$ cat src/rtl/pwm_bank.sv
// pwm_bank: NCH-channel PWM generator sharing one period counter.
//
// Each channel drives its output high while rise <= cnt < fall. Period and
// compare values are written into shadow registers and only take effect
// (active registers) at the counter wrap, or continuously while en=0, so a
// running waveform never glitches mid-period.
//
// Ports:
//   clk        - clock, all state on rising edge
//   rstn       - asynchronous active-low reset
//   en         - counter run enable
//   wr_en      - channel compare write strobe
//   wr_ch      - channel index for wr_en (indices >= NCH are ignored)
//   wr_rise    - rise compare value for the written channel
//   wr_fall    - fall compare value for the written channel
//   pr_we      - period write strobe
//   pr_val     - new period value (period is pr_val+1 cycles)
//   out        - registered PWM outputs, one bit per channel
//   period_end - one-cycle pulse after each counter wrap
module pwm_bank #(
   parameter int unsigned CW      = 32,
   parameter int unsigned NCH     = 4,
   parameter int unsigned PER_RST = 50
) (
   input  logic            clk,
   input  logic            rstn,
   input  logic            en,
   input  logic            wr_en,
   input  logic [3:0]      wr_ch,
   input  logic [CW-1:0]   wr_rise,
   input  logic [CW-1:0]   wr_fall,
   input  logic            pr_we,
   input  logic [CW-1:0]   pr_val,
   output logic [NCH-1:0]  out,
   output logic            period_end
);

   localparam logic [CW-1:0] PerRst = CW'(PER_RST);

   logic [CW-1:0]           r_cnt;
   logic [CW-1:0]           r_per_s;
   logic [CW-1:0]           r_per_a;
   logic [NCH-1:0][CW-1:0]  r_rise_s;
   logic [NCH-1:0][CW-1:0]  r_fall_s;
   logic [NCH-1:0][CW-1:0]  r_rise_a;
   logic [NCH-1:0][CW-1:0]  r_fall_a;
   logic [NCH-1:0]          r_out;
   logic                    r_pend;

   logic                    w_wrap;
   logic                    w_commit;
   logic [CW-1:0]           w_cnt_d;
   logic [NCH-1:0]          w_out_d;

   // Wrap only while running; while stopped the actives track the shadows
   // every cycle so a freshly enabled counter starts with current settings.
   assign w_wrap   = en && (r_cnt == r_per_a);
   assign w_commit = !en || w_wrap;

   always_comb begin
      w_cnt_d = r_cnt;
      if (!en || w_wrap) begin
         w_cnt_d = '0;
      end else begin
         w_cnt_d = r_cnt + CW'(1);
      end
   end

   always_comb begin
      w_out_d = '0;
      for (int i = 0; i < NCH; i++) begin
         w_out_d[i] = en && (r_cnt >= r_rise_a[i]) && (r_cnt < r_fall_a[i]);
      end
   end

   // Counter and registered outputs.
   always_ff @(posedge clk or negedge rstn) begin
      if (!rstn) begin
         r_cnt  <= '0;
         r_out  <= '0;
         r_pend <= 1'b0;
      end else begin
         r_cnt  <= w_cnt_d;
         r_out  <= w_out_d;
         r_pend <= w_wrap;
      end
   end

   // Shadow registers. A write coinciding with a wrap lands here after the
   // actives have sampled the old shadow, so it commits at the next wrap.
   always_ff @(posedge clk or negedge rstn) begin
      if (!rstn) begin
         r_per_s  <= PerRst;
         r_rise_s <= '0;
         r_fall_s <= '0;
      end else begin
         if (pr_we) begin
            r_per_s <= pr_val;
         end
         for (int i = 0; i < NCH; i++) begin
            if (wr_en && (wr_ch == 4'(i))) begin
               r_rise_s[i] <= wr_rise;
               r_fall_s[i] <= wr_fall;
            end
         end
      end
   end

   // Active registers.
   always_ff @(posedge clk or negedge rstn) begin
      if (!rstn) begin
         r_per_a  <= PerRst;
         r_rise_a <= '0;
         r_fall_a <= '0;
      end else if (w_commit) begin
         r_per_a  <= r_per_s;
         r_rise_a <= r_rise_s;
         r_fall_a <= r_fall_s;
      end
   end

   assign out        = r_out;
   assign period_end = r_pend;

endmodule
$ cat config.mk
export PLATFORM = asap7
export DESIGN_NAME = pwm_bank
export DESIGN_NICKNAME = d
export VERILOG_FILES = /design/src/rtl/pwm_bank.sv
export SDC_FILE = /design/constraint.sdc
export NUM_CORES = 1
export LEC_CHECK = 0
export CAP_MARGIN = 20
export CELL_PAD_IN_SITES_DETAIL_PLACEMENT = 1
export CELL_PAD_IN_SITES_GLOBAL_PLACEMENT = 2
export CORE_MARGIN = 1
export CORE_UTILIZATION = 45
export CORNER = BC
export CTS_BUF_LIST = BUFx8_ASAP7_75t_R BUFx16f_ASAP7_75t_R
export CTS_CLUSTER_DIAMETER = 20
export DETAILED_ROUTE_END_ITERATION = 10
export DONT_BUFFER_PORTS = 1
export GPL_TIMING_DRIVEN = 0
export PLACE_DENSITY_LB_ADDON = 0.2
export SLEW_MARGIN = 20
export SYNTH_ARGS = -nofsm -noshare
export SYNTH_HDL_FRONTEND = slang
export SYNTH_SLANG_ARGS = --single-unit
$ cat constraint.sdc
# times in ps, capacitances in fF
create_clock -name clk -period 730 [get_ports clk]
set_input_delay 109.5 -clock clk [delete_from_list [all_inputs] [get_ports clk]]
set_output_delay 109.5 -clock clk [all_outputs]
set_load 2 [all_outputs]
Word-level counts from Yosys, hierarchy flattened
Cells that the tools add are included.
- add/subtract/negate cells: 1
- multipliers: 0
- div/mod/pow operators: 0
- order comparisons: 8
- eq/ne operators: 4
- shifts and indexed selects: 0
- multiplexer cells: 1
- bitwise operators: 0
- reduce and logical (&&, ||, !) cells: 16
- operators by type and width (operator ; count):
    >= comparator 32 bit ; 4
    less-than comparator 32 bit ; 4
    adder 32 x 1 -> 32 bit (second input constant) ; 1
    equality test 32 bit ; 1
    two-way mux 32 bit ; 1
    logical AND 1 bit ; 13
    equality test 4 x 2 -> 1 bit (second input constant) ; 2
    equality test 4 x 1 -> 1 bit (second input constant) ; 1
    zero test 4 bit ; 1
    zero test 1 bit ; 1
    logical OR 1 bit ; 1
- register bits after elaboration: 613
- bits in latches: 0
- memory bits (writable): 0
- ROM bits: 0
- input bits: 105
- output and inout bits: 5
- logic and storage cells: 51
- memories: 0

Depth between registers and ports, before layout
Gate-level depths: netlist (run 1).
- word-level depth: 4
- mapped depth: 11
- gate-level depth less buffers: 7

Worst setup path after synthesis (run 1)
Ideal clock, no wire load.
- path kind: input -> register
- start point: input en
- end point: register r_per_a[22]
- setup time: 15.1 ps
- arrival time: 252.2 ps
- data required time: 714.9 ps
- slack: 462.7 ps
- cell stages on the path: 8
- path buffers: 3
- cell sequence: INVx1 > OR4x1 > OR4x1 > BUFx6f > BUFx6f > BUFx6f > AND3x1 > AOI21x1
- cells in the longest elaborated chain, start to end: 2
- elaborated cells on any way between the ends: 3
- classes of those cells: reduce/logical (3)
- RTL lines (element ; RTL line ; text):
    start: declaration ; 27 ; input logic en,
    zero test 1 bit / logical AND 1 bit (equally long branches) ; 58, 57 ;
    logical OR 1 bit (*) ; 58 ; assign w_commit = !en || w_wrap;
    end signal: assignment ; 112 ; r_per_a <= PerRst;
    end signal: assignment ; 116 ; r_per_a <= r_per_s;
    end: declaration ; 42 ; logic [CW-1:0] r_per_a;
Mark *: on every way between the ends. The rest lies on a longest branch, timed or not.
A chain may end at the register's enable or synchronous reset.

Worst setup path in the final report (run 1)
- start point: register r_cnt[5]
- end point: register r_fall_a[17] (netlist name)
- cells in the longest elaborated chain, start to end: 3
- RTL lines (element ; RTL line ; text):
    start: declaration ; 40 ; logic [CW-1:0] r_cnt;
    start signal: assignment ; 83 ; r_cnt <= w_cnt_d;
    equality test 32 bit ; 57 ; assign w_wrap = en && (r_cnt == r_per_a);
    logical AND 1 bit ; 57 ;
    logical OR 1 bit ; 58 ;
    end signal: assignment ; 118 ; r_fall_a <= r_fall_s;
    end: declaration ; 46 ; logic [NCH-1:0][CW-1:0] r_fall_a;
Every way passes these cells.

==> metrics.md, run 1 <==
| Metric | Value |
|---|---|
| Sink Count | `613` |
| Mapped Area | `459.6 um^2` |
| Top_reg_cell synth | `DFFASRHQNx1` |
| Vias in the first global route | `28.46k` |
| Top-level I/O count | `110` |
| Htree depth | `2` |
| Synth top area share | `0.5056` |
| Post-CTS setup repair buffer count | `0` |
| Synth top cells by count | `DFFASRHQNx1, AND3x1, AO21x1` |
| Overflow left after global routing | `0` |
| Critical Path RT | `786 ps` |
| Sequential share of power | `0.512` |
| Die height | `33.96 um` |
| Most common cell in the netlist | `DFFASRHQNx1` |
| CP Launch Type | `flop` |
| DIE AREA | `1153 um^2` |
| Post-Syn Instances | `2,842` |
| FF+latch count, synth | `613` |
| Core ar. | `1017 um^2` |
| Average wire per cell in the routed design | `3.606 um` |
| Reg2Reg Setup Slack | `385 ps` |
| Die X | `33.96 um` |
| Critical path origin | `r_cnt[5]` |
| Netlist cell types | `45` |
| Syn avg cell area | `0.1617 um^2` |
| Final setup vio count | `0` |
| Total routed wirelength | `13,780 um` |
| Sequential area share after synthesis | `0.5056` |
| Antenna Nets Post-Route | `0` |
| CP arrival | `401 ps` |
| Slew HR | `0.1026` |
| Clock slew at reported path FFs | `13 ps` |
| Endpoints failing hold | `0` |
| Clock Latency Late Sink | `76 ps` |
| DRC | `0` |
| Period utilization | `0.4732` |
| TritonCTS clock tree | `done` |
| Initial Util | `0.4520` |
| Finished Cell Area | `slightly above 500 um^2` |
| Pint | `2.303 mW` |
| Post-route setup TNS | `0 ps` |
| Max-cap check violation count | `0` |
| Pin count of the biggest net entering global routing | `172` |
| Worst setup margin | `384.5 ps` |
| Final Wtd Congestion | `between 0.6 and 0.7` |
| Period minus WS final | `345.5 ps` |
| Post-synth top area cell | `DFFASRHQNx1` |
| DP HPWL | `10,280 um` |
| Post_cts resized | `0` |
| Worst setup EP type | `flop` |
| Dpl cell area | `496.8 um^2` |
| Cell Pwr Density | `approximately 6500 nW/um^2` |
| Peak VDD IR | `3863 uV` |
| Antenna Cells | `0` |
| Switch share | `0.3102` |
| Total CTS buffers | `35` |
| Worst R2R Start | `r_cnt[5]` |
| Vias | `32.47k` |
| M3 GRT Util | `0.2860` |
| RSZ-0062 raised after global routing | `false` |
| Sw Pwr | `1.035 mW` |
| Final setup skew | `8.015 ps` |
| Critical path class | `reg2reg` |
| P_leak | `258.2 nW` |
| Worst Hold Class | `in2async` |
| Starting DRT DRC Count | `725` |
| Comb pwr share | `0.206` |
| Clock buffer depth | `3` |
| Worst-Margin Slew | `287.2 ps` |
| Post-synth ARST share | `1.000` |
| Post-CTS Hold Buffers | `0` |
| Synth Warn # | `1` |
| Tot GR Track Use | `0.1403` |
| M2 usage | `0.3328` |
| Fin nets | `3,604` |
| 1st-pass router iterations | `4` |
| Outcome | `finished clean` |
| Fmax | `2895 MHz` |
| Clock network fraction of design power | `0.282` |
| Max-slew violation count | `0` |
| DP Worst Slack | `403.0 ps` |
| Area grow syn2layout | `11.40%` |
| Cell Rows | `118` |
| Port Buffers | `0` |
| Clk root buf | `BUFx8` |
| Share of layout cells above drive strength 1 | `0.1972` |
| Vias per cell | `8.497` |
| Busiest grt layer | `M2` |
| M4 Use GR | `0.04865` |
| Worst-path fanout max | `10` |
| First-pass GRT wire length | `around 19,000 um` |
| Synth area leaders | `DFFASRHQNx1, AOI21x1, AND3x1, AO21x1, NOR2x1` |
[area by class of cell]
cell class                      instances  area [um^2]
Multi-Input combinational cell       1905        203.2
Tap cell                              296        8.631
Clock buffer                           44        12.36
Fill cell                            6281        504.7
Inverter                              104        4.593
Buffer                                219        19.36
Tie cell                              613        26.81
Timing Repair Buffer                    8        3.266
Clock inverter                         19        1.385
Sequential cell                       613        232.4
[final timing paths]
| kind | to | cells after the start |
|---|---|---|
| setup / recovery | r_fall_a[17] | 11 |
| hold / removal | r_fall_a[42] | 0 |
| setup reg to reg | r_fall_a[17] | 11 |
| hold reg to reg | r_rise_a[97] | 1 |
| max in group asynchronous | r_fall_a[62] | 5 |
| min in group clk | r_fall_s[55] | 1 |
[placed cells by master, fill, tap and decap left out, drive strengths merged, types with 31 or more instances in the layout]
cell / netlist / final
INV: 104 / 122
XNOR2: 122 / 122
BUF: 219 / 271
AO22: 60 / 60
NOR2: 294 / 294
AND2: 43 / 43
XOR2: 58 / 58
MAJ: 53 / 53
TIEHI: 1 / 613
NAND2: 31 / 31
AND3: 336 / 336
AO21: 328 / 328
OA211: 63 / 63
DFFASRHQN: 613 / 613
AOI21: 303 / 303
[cell families (layout without fill, tap and decap cells)]
logic type,count (synthesis),in the layout,share of synthesized area
flops,613,613,0.5056
buf+inv,323,394,0.05212
fa+ha+maj,53,53,0.01513
simple gates,805,805,0.1565
xor+xnor,180,180,0.06284
compound gates,867,867,0.2078
other cells,1,613,0.00009517
[registers in the layout (all words and copies together) (netlist names)]
name        flops
out             4
r_per_s        32
r_rise_a      128
r_cnt          32
r_per_a        32
period_end      1
r_fall_s      128
r_fall_a      128
r_rise_s      128
[layer usage]
| metal | part of all wire | wire, um |
|---|---|---|
| M7 | 0 | 0 |
| M6 | 0 | 0 |
| M5 | 0.022 | 307 |
| M4 | 0.13 | 1737 |
| M3 | 0.49 | 6750 |
| M2 | 0.36 | 4983 |
[power by group through the flow]
stage | registers, mW | clock network [mW] | logic [mW]
6_report | 1.71 | 0.943 | 0.688
3_3_place_gp | 1.74 | 0 | 0.637
3_5_place_dp | 1.73 | 0 | 0.677
4_1_cts | 1.71 | 0.949 | 0.680
5_1_grt | 1.72 | 0.986 | 0.717
2_1_floorplan | 1.68 | 0 | 0.597
[critical path, stage by stage, from the launching register on]
cell,delay (ps)
DFFASRHQNx1,42
BUFx6f,19
INVx1,41
OAI22x1,16
OR4x1,29
OR4x1,24
OR4x1,35
BUFx6f,22
BUFx12f,20
BUFx6f,17
AND3x1,21
AOI21x1,9
[per-stage QoR]
step / utilization / power, mW / hold WS [ps] / cells
floorplan: - / 2.274 / 38.08 / 3454
global placement: 0.4869 / 2.373 / 39.11 / 3750
finish: 0.5036 / 3.338 / 19.91 / 3821
CTS: 0.5021 / 3.335 / 12.44 / 3817
detailed placement: 0.4886 / 2.405 / 39.57 / 3754
global route: 0.5036 / 3.424 / 12.39 / 3821
No activity file was read; power rests on OpenSTA's default activity.
==> run 2, diff against run 1 <==
- clock period: 730 -> 340 ps (I/O delays scaled with it)
==> run 2 against run 1 <==
Final cell count increased by 8.5%. Global-route usage grew 0.44 points. Worst hold slack got worse by 15 ps. Combinational power up 140%. Wire length grew 2.8%. Largest power group unchanged.
==> metrics.md, run 2 (same netlist as run 1, synthesis figures left out) <==
| Metric | Value |
|---|---|
| Period utilization | `0.9629` |
| Placed Cells | `3,754` |
| Commonest cells after routing, fill and taps aside | `DFFASRHQNx1, TIEHIx1, BUFx2, AND3x1, AO21x1` |
| Htree depth | `2` |
| Area grow syn2layout | `16.54%` |
| CP max stage cell | `DFFASRHQNx1` |
| Fin nets | `3,929` |
| First-pass GRT wire length | `20,080 um` |
| 1st-pass router iterations | `4` |
| Clock slew at reported path FFs | `13 ps` |
| Vias in the first global route | `30.31k` |
| Die X | `33.96 um` |
| P_leak | `272.1 nW` |
| Endpoints failing hold | `0` |
| Total routed wirelength | `14,160 um` |
| FF/Latch Area | `232.4 um^2` |
| Period minus WS final | `327.4 ps` |
| Post-CTS setup repair buffer count | `0` |
| Worst-Margin Slew | `303.6 ps` |
| Max-cap check violation count | `0` |
| Filler Cell Count | `6,566` |
| Worst-path fanout max | `10` |
| Worst path most repeated cell | `OR4x1` |
| Top-level I/O count | `110` |
| Clk root buf | `BUFx8` |
| Die height | `between 30 and 40 um` |
| Pin count of the biggest net entering global routing | `172` |
| Sink Count | `613` |
| Crit-path cells | `BUFx6f, INVx1, AO22x1, OR4x1, OR4x1, OR4x1, BUFx6f, BUFx2, AND3x1, AOI21x1` |
| Worst Hold Class | `in2async` |
| Critical path class | `reg2reg` |
| Fmax | `just over 3000 MHz` |
| Reg2Reg Setup Slack | `13 ps` |
| Worst setup margin | `~13 ps` |
| TritonCTS clock tree | `done` |
| Vias | `33.84k` |
| Antenna Cells | `0` |
| Pint | `5.055 mW` |
| DIE AREA | `1153 um^2` |
| DP HPWL | `10,280 um` |
| DP Worst Slack | `around 13 ps` |
| R2R depth | `10` |
| Cell Rows | `118` |
| Starting DRT DRC Count | `814` |
| Clock buffer depth | `3` |
| Worst R2R Start | `r_cnt[12]` |
| Final Wtd Congestion | `between 0.6 and 0.7` |
| Cell Pwr Density | `13,720 nW/um^2` |
| Total CTS buffers | `35` |
| Peak VDD IR | `7721 uV` |
| Critical Path RT | `approximately 400 ps` |
| CP arrival | `~380 ps` |
| Tot GR Track Use | `0.1447` |
| Final cell count without fillers | `between 4k and 5k` |
| Outcome | `finished clean` |
| Antenna Nets Post-Route | `0` |
| Clock Latency Late Sink | `approximately 76 ps` |
| Sequential share of power | `0.499` |
| Max-slew violation count | `0` |
| DRC | `0` |
| Average wire per cell in the routed design | `3.416 um` |
| Overflow left after global routing | `0` |
| Worst setup EP type | `flop` |
| Hold slack | `5.057 ps` |
| Comb pwr share | `0.225` |
| Share of layout cells above drive strength 1 | `0.2652` |
| Port Buffers | `0` |
| Vias per cell | `8.161` |
| Sw Pwr | `roughly 2.3 mW` |
| Slowest stage delay, CP | `43 ps` |
| Final setup skew | `8.877 ps` |
| Area taken by multi-input logic gates | `203.2 um^2` |
| Final setup vio count | `0` |
| CP Launch Type | `flop` |
| Worst r2r dst | `r_fall_a[96]` |
| RSZ-0062 raised after global routing | `false` |
| Core ar. | `between 1000 and 1500 um^2` |
| Fin util | `0.5268` |
| Clock network fraction of design power | `0.276` |
| Slew HR | `0.05117` |
| Initial Util | `0.4520` |
| Switch share | `0.3120` |
| Post-route setup TNS | `0 ps` |
==> run 2: changes by cell type in the layout (fill, tap and decap cells not counted), sizes merged <==
| cell | change |
|---|---|
| BUF | +325 |
==> run 2: power by group through the flow <==
stage / Clock (mW) / Sequential [mW] / Combinational, mW
6_report: 2.03 / 3.67 / 1.65
3_5_place_dp: 0 / 3.71 / 1.45
3_3_place_gp: 0 / 3.73 / 1.37
4_1_cts: 2.04 / 3.67 / 1.63
2_1_floorplan: 0 / 3.60 / 1.28
5_1_grt: 2.11 / 3.70 / 1.72
==> run 2: per-layer routing <==
metal | up-vias | routed length, um | GRT usage | part of all wire
M5 | 2 | 248 | 0.01832 | 0.018
M3 | 2322 | 7084 | 0.3017 | 0.50
M2 | 20125 | 5164 | 0.3471 | 0.36
M7 | - | 0 | 0 | 0
M1 | 11221 | - | - | -
M6 | 0 | 0 | 0 | 0
M4 | 165 | 1665 | 0.04128 | 0.12
==> run 2: worst max-delay path by stage <==
stage               from            to  slack [ps]  cells after the start
6_report       r_cnt[12]  r_fall_a[96]          13                     10
5_1_grt        r_cnt[12]  r_fall_a[96]           6                     10
4_1_cts         r_cnt[5]  r_fall_a[96]           3                     10
3_5_place_dp    r_cnt[5]  r_fall_a[96]          13                     10
3_3_place_gp    r_cnt[5]  r_rise_a[31]          18                     10
2_1_floorplan   r_cnt[2]     r_cnt[31]          73                      9
==> run 2: layout make-up <==
class | instances | area share
buffer | 219 | 0.03615
clock buffer | 44 | 0.02308
clock inverter | 19 | 0.002586
inverter | 104 | 0.008602
multi-input combinational | 1905 | 0.3795
sequential | 613 | 0.4338
tap | 296 | 0.01611
tie | 613 | 0.05006
timing repair buffer | 333 | 0.05011
==> run 2: through the flow <==
stage	area, um^2	power [mW]
2_1_floorplan	486.4	4.882
3_3_place_gp	495.0	5.094
3_5_place_dp	496.8	5.163
4_1_cts	534.2	7.330
5_1_grt	535.6	7.534
6_report	535.6	7.347
==> run 2: critical path, delay by kind of cell, from the launching register on <==
| kind | cells | cell delay [ps] |
|---|---|---|
| flops | 1 | 43 |
| compound gates | 2 | 38 |
| buf+inv | 4 | 97 |
| simple gates | 4 | 112 |
==> run 2: timing repair <==
| action | 4_1_cts | 5_1_grt |
|---|---|---|
| hold endpoints to repair | 364 | 0 |
| hold buffers | 325 | 0 |
| resized for setup | 0 | 1 |
| setup endpoints to repair | 0 | 42 |
==> run 3, diff against run 2 <==
- CTS_BUF_LIST: BUFx8_ASAP7_75t_R BUFx16f_ASAP7_75t_R -> BUFx4_ASAP7_75t_R
==> run 3 against run 2 <==
The run now ends with setup timing unresolved. Final area grew 3.0%. Total power grew 3.4%. Largest power group unchanged. Non-clock buffer count rose by 159. Final cell count grew 6.9%. Largest cell class unchanged. Clock skew decreased by 2.2 ps. Global-route usage rose by 0.54 points. Sequential power barely moved.
==> metrics.md, run 3 (same netlist as run 1, synthesis figures left out) <==
| Metric | Value |
|---|---|
| Outcome | `finished, violations left` |
| Violated checks | `setup timing` |
| P_leak | `279.3 nW` |
| 1st-pass router iterations | `4` |
| Cell Rows | `~120` |
| Fmax | `2696 MHz` |
| Clock Latency Late Sink | `between 80 and 90 ps` |
| Total CTS buffers | `108` |
| Overall Power | `7.599 mW` |
| Tot GR Track Use | `0.1501` |
| Top-level I/O count | `110` |
| Fin nets | `4,161` |
| Post-route setup TNS | `-1339 ps` |
| Reg2Reg Setup Slack | `15 ps` |
| Antenna Cells | `0` |
| Vias per cell | `7.974` |
| TritonCTS clock tree | `done` |
| Worst-Margin Slew | `299.3 ps` |
| Max-slew violation count | `0` |
| Area grow syn2layout | `20.04%` |
| Worst Hold Class | `in2reg` |
| Total routed wirelength | `14,670 um` |
| DRC | `0` |
| Period utilization | `1.091` |
| Worst setup margin | `-30.97 ps` |
| CP Launch Type | `input pin` |
| Cell Pwr Density | `13,770 nW/um^2` |
| Final setup skew | `approximately 6.7 ps` |
| Commonest cells after routing, fill and taps aside | `BUFx2, DFFASRHQNx1, TIEHIx1, AND3x1, AO21x1` |
| Hold path depth | `4` |
| Clk root buf | `BUFx4` |
| Die height | `between 30 and 40 um` |
| Final Wtd Congestion | `between 0.6 and 0.7` |
| Die X | `around 34 um` |
| Vias in the first global route | `31.99k` |
| Critical path class | `in2async` |
| Period minus WS final | `~370 ps` |
| Crit path capture | `r_fall_s[60]` |
| DP HPWL | `approximately 10,000 um` |
| Clock buffer depth | `3` |
| Worst R2R Start | `r_cnt[12]` |
| Vias | `roughly 35k` |
| R2R depth | `11` |
| Worst-path fanout max | `133` |
| First-pass GRT wire length | `20,880 um` |
| Antenna Nets Post-Route | `0` |
| Peak VDD IR | `about 4600 uV` |
| Overflow left after global routing | `0` |
| Critical path origin | `rstn` |
| Max-cap check violation count | `0` |
| Pin count of the biggest net entering global routing | `172` |
| Clock slew at reported path FFs | `around 15 ps` |
| Worst r2r dst | `r_fall_a[43]` |
| RSZ-0062 raised after global routing | `false` |
| Initial Util | `0.4520` |
| Htree depth | `3` |
| Port Buffers | `0` |
| DIE AREA | `1153 um^2` |
| Share of layout cells above drive strength 1 | `0.3180` |
| Endpoints failing hold | `0` |
| M4 wire length | `between 1500 and 2000 um` |
| Average wire per cell in the routed design | `~3.3 um` |
| Final setup vio count | `82` |
| Commonest non-fill, non-tap cell in the layout | `BUFx2` |
| Critical Path RT | `between 400 and 500 ps` |
| M3 wire len | `7267 um` |
| Sink Count | `613` |
| Core ar. | `1017 um^2` |
| Starting DRT DRC Count | `between 900 and 1k` |
| Worst setup EP type | `asynchronous set/reset pin` |
| Post-CTS setup repair buffer count | `0` |
| Filler Cell Count | `just under 7k` |
| WL M2 | `5235 um` |
| CP arrival | `478 ps` |
| Slew HR | `0.06475` |
==> run 3: cell types whose count changed in the layout (fill, tap and decap cells not counted), sizes merged <==
cell | before | now
INV | 122 | 135
CKINVDC | 1 | 0
BUF | 596 | 872
==> run 3: timing repair <==
action                                  CTS  global route
gates resized for setup                   0             1
endpoints found under the hold margin   505            11
hold buffers                            478             6
endpoints found under the setup margin    0            24
==> run 3: power by group <==
part	switching, mW	leakage (nW)	internal (mW)
registers	0.589	72.8	3.08
clock network	1.06	13.3	1.14
logic	0.738	193	0.991
==> run 3: routing by layer <==
layer / vias up / global-route usage / share of wire
M3: 2606 / 0.3101 / 0.50
M5: 0 / 0.02598 / 0.024
M4: 278 / 0.04660 / 0.12
M2: 20732 / 0.3532 / 0.36
M6: 0 / 0 / 0
M7: - / 0 / 0
M1: 11741 / - / -
==> run 3: how the worst min path moves through the flow <==
stage | from | endpoint
detailed placement | r_fall_s[54] | r_fall_a[54]
global placement | r_fall_s[54] | r_fall_a[54]
CTS | wr_fall[12] | r_fall_s[44]
finish | wr_fall[13] | r_fall_s[13]
global route | wr_fall[14] | r_fall_s[14]
floorplan | rstn | r_per_a[1]
==> run 3: final cells by class <==
cell class / instances / area, um^2 / share of cell area
Inverter: 104 / 4.607 / 0.008351
Clock buffer: 161 / 16.43 / 0.02978
Tap cell: 296 / 8.631 / 0.01564
Clock inverter: 31 / 1.837 / 0.003330
Sequential cell: 613 / 232.4 / 0.4212
Tie cell: 613 / 26.81 / 0.04860
Multi-Input combinational cell: 1905 / 203.2 / 0.3684
Buffer: 219 / 19.36 / 0.03509
Timing Repair Buffer: 492 / 38.43 / 0.06966
==> run 3: metrics by stage <==
stage	instance area [um^2]	hold WS, ps	utilization	instances	setup WS, ps
final	551.7	7.678	0.5426	4434	-30.97
after global routing	551.7	0.04314	0.5426	4434	5.461
after CTS	549.9	0.04177	0.5408	4424	8.521
after detailed placement	496.8	39.57	0.4886	3754	12.99
after global placement	495.0	39.11	0.4869	3750	17.56
after floorplan	486.4	25.21	-	3454	73.42
==> run 3: worst max-delay path, stage by stage <==
cell and delay [ps]:
BUFx2 10, BUFx2 12, BUFx2 56, BUFx24 42, BUFx24 44, BUFx16f 28
BUFx24 31, BUFx24 22
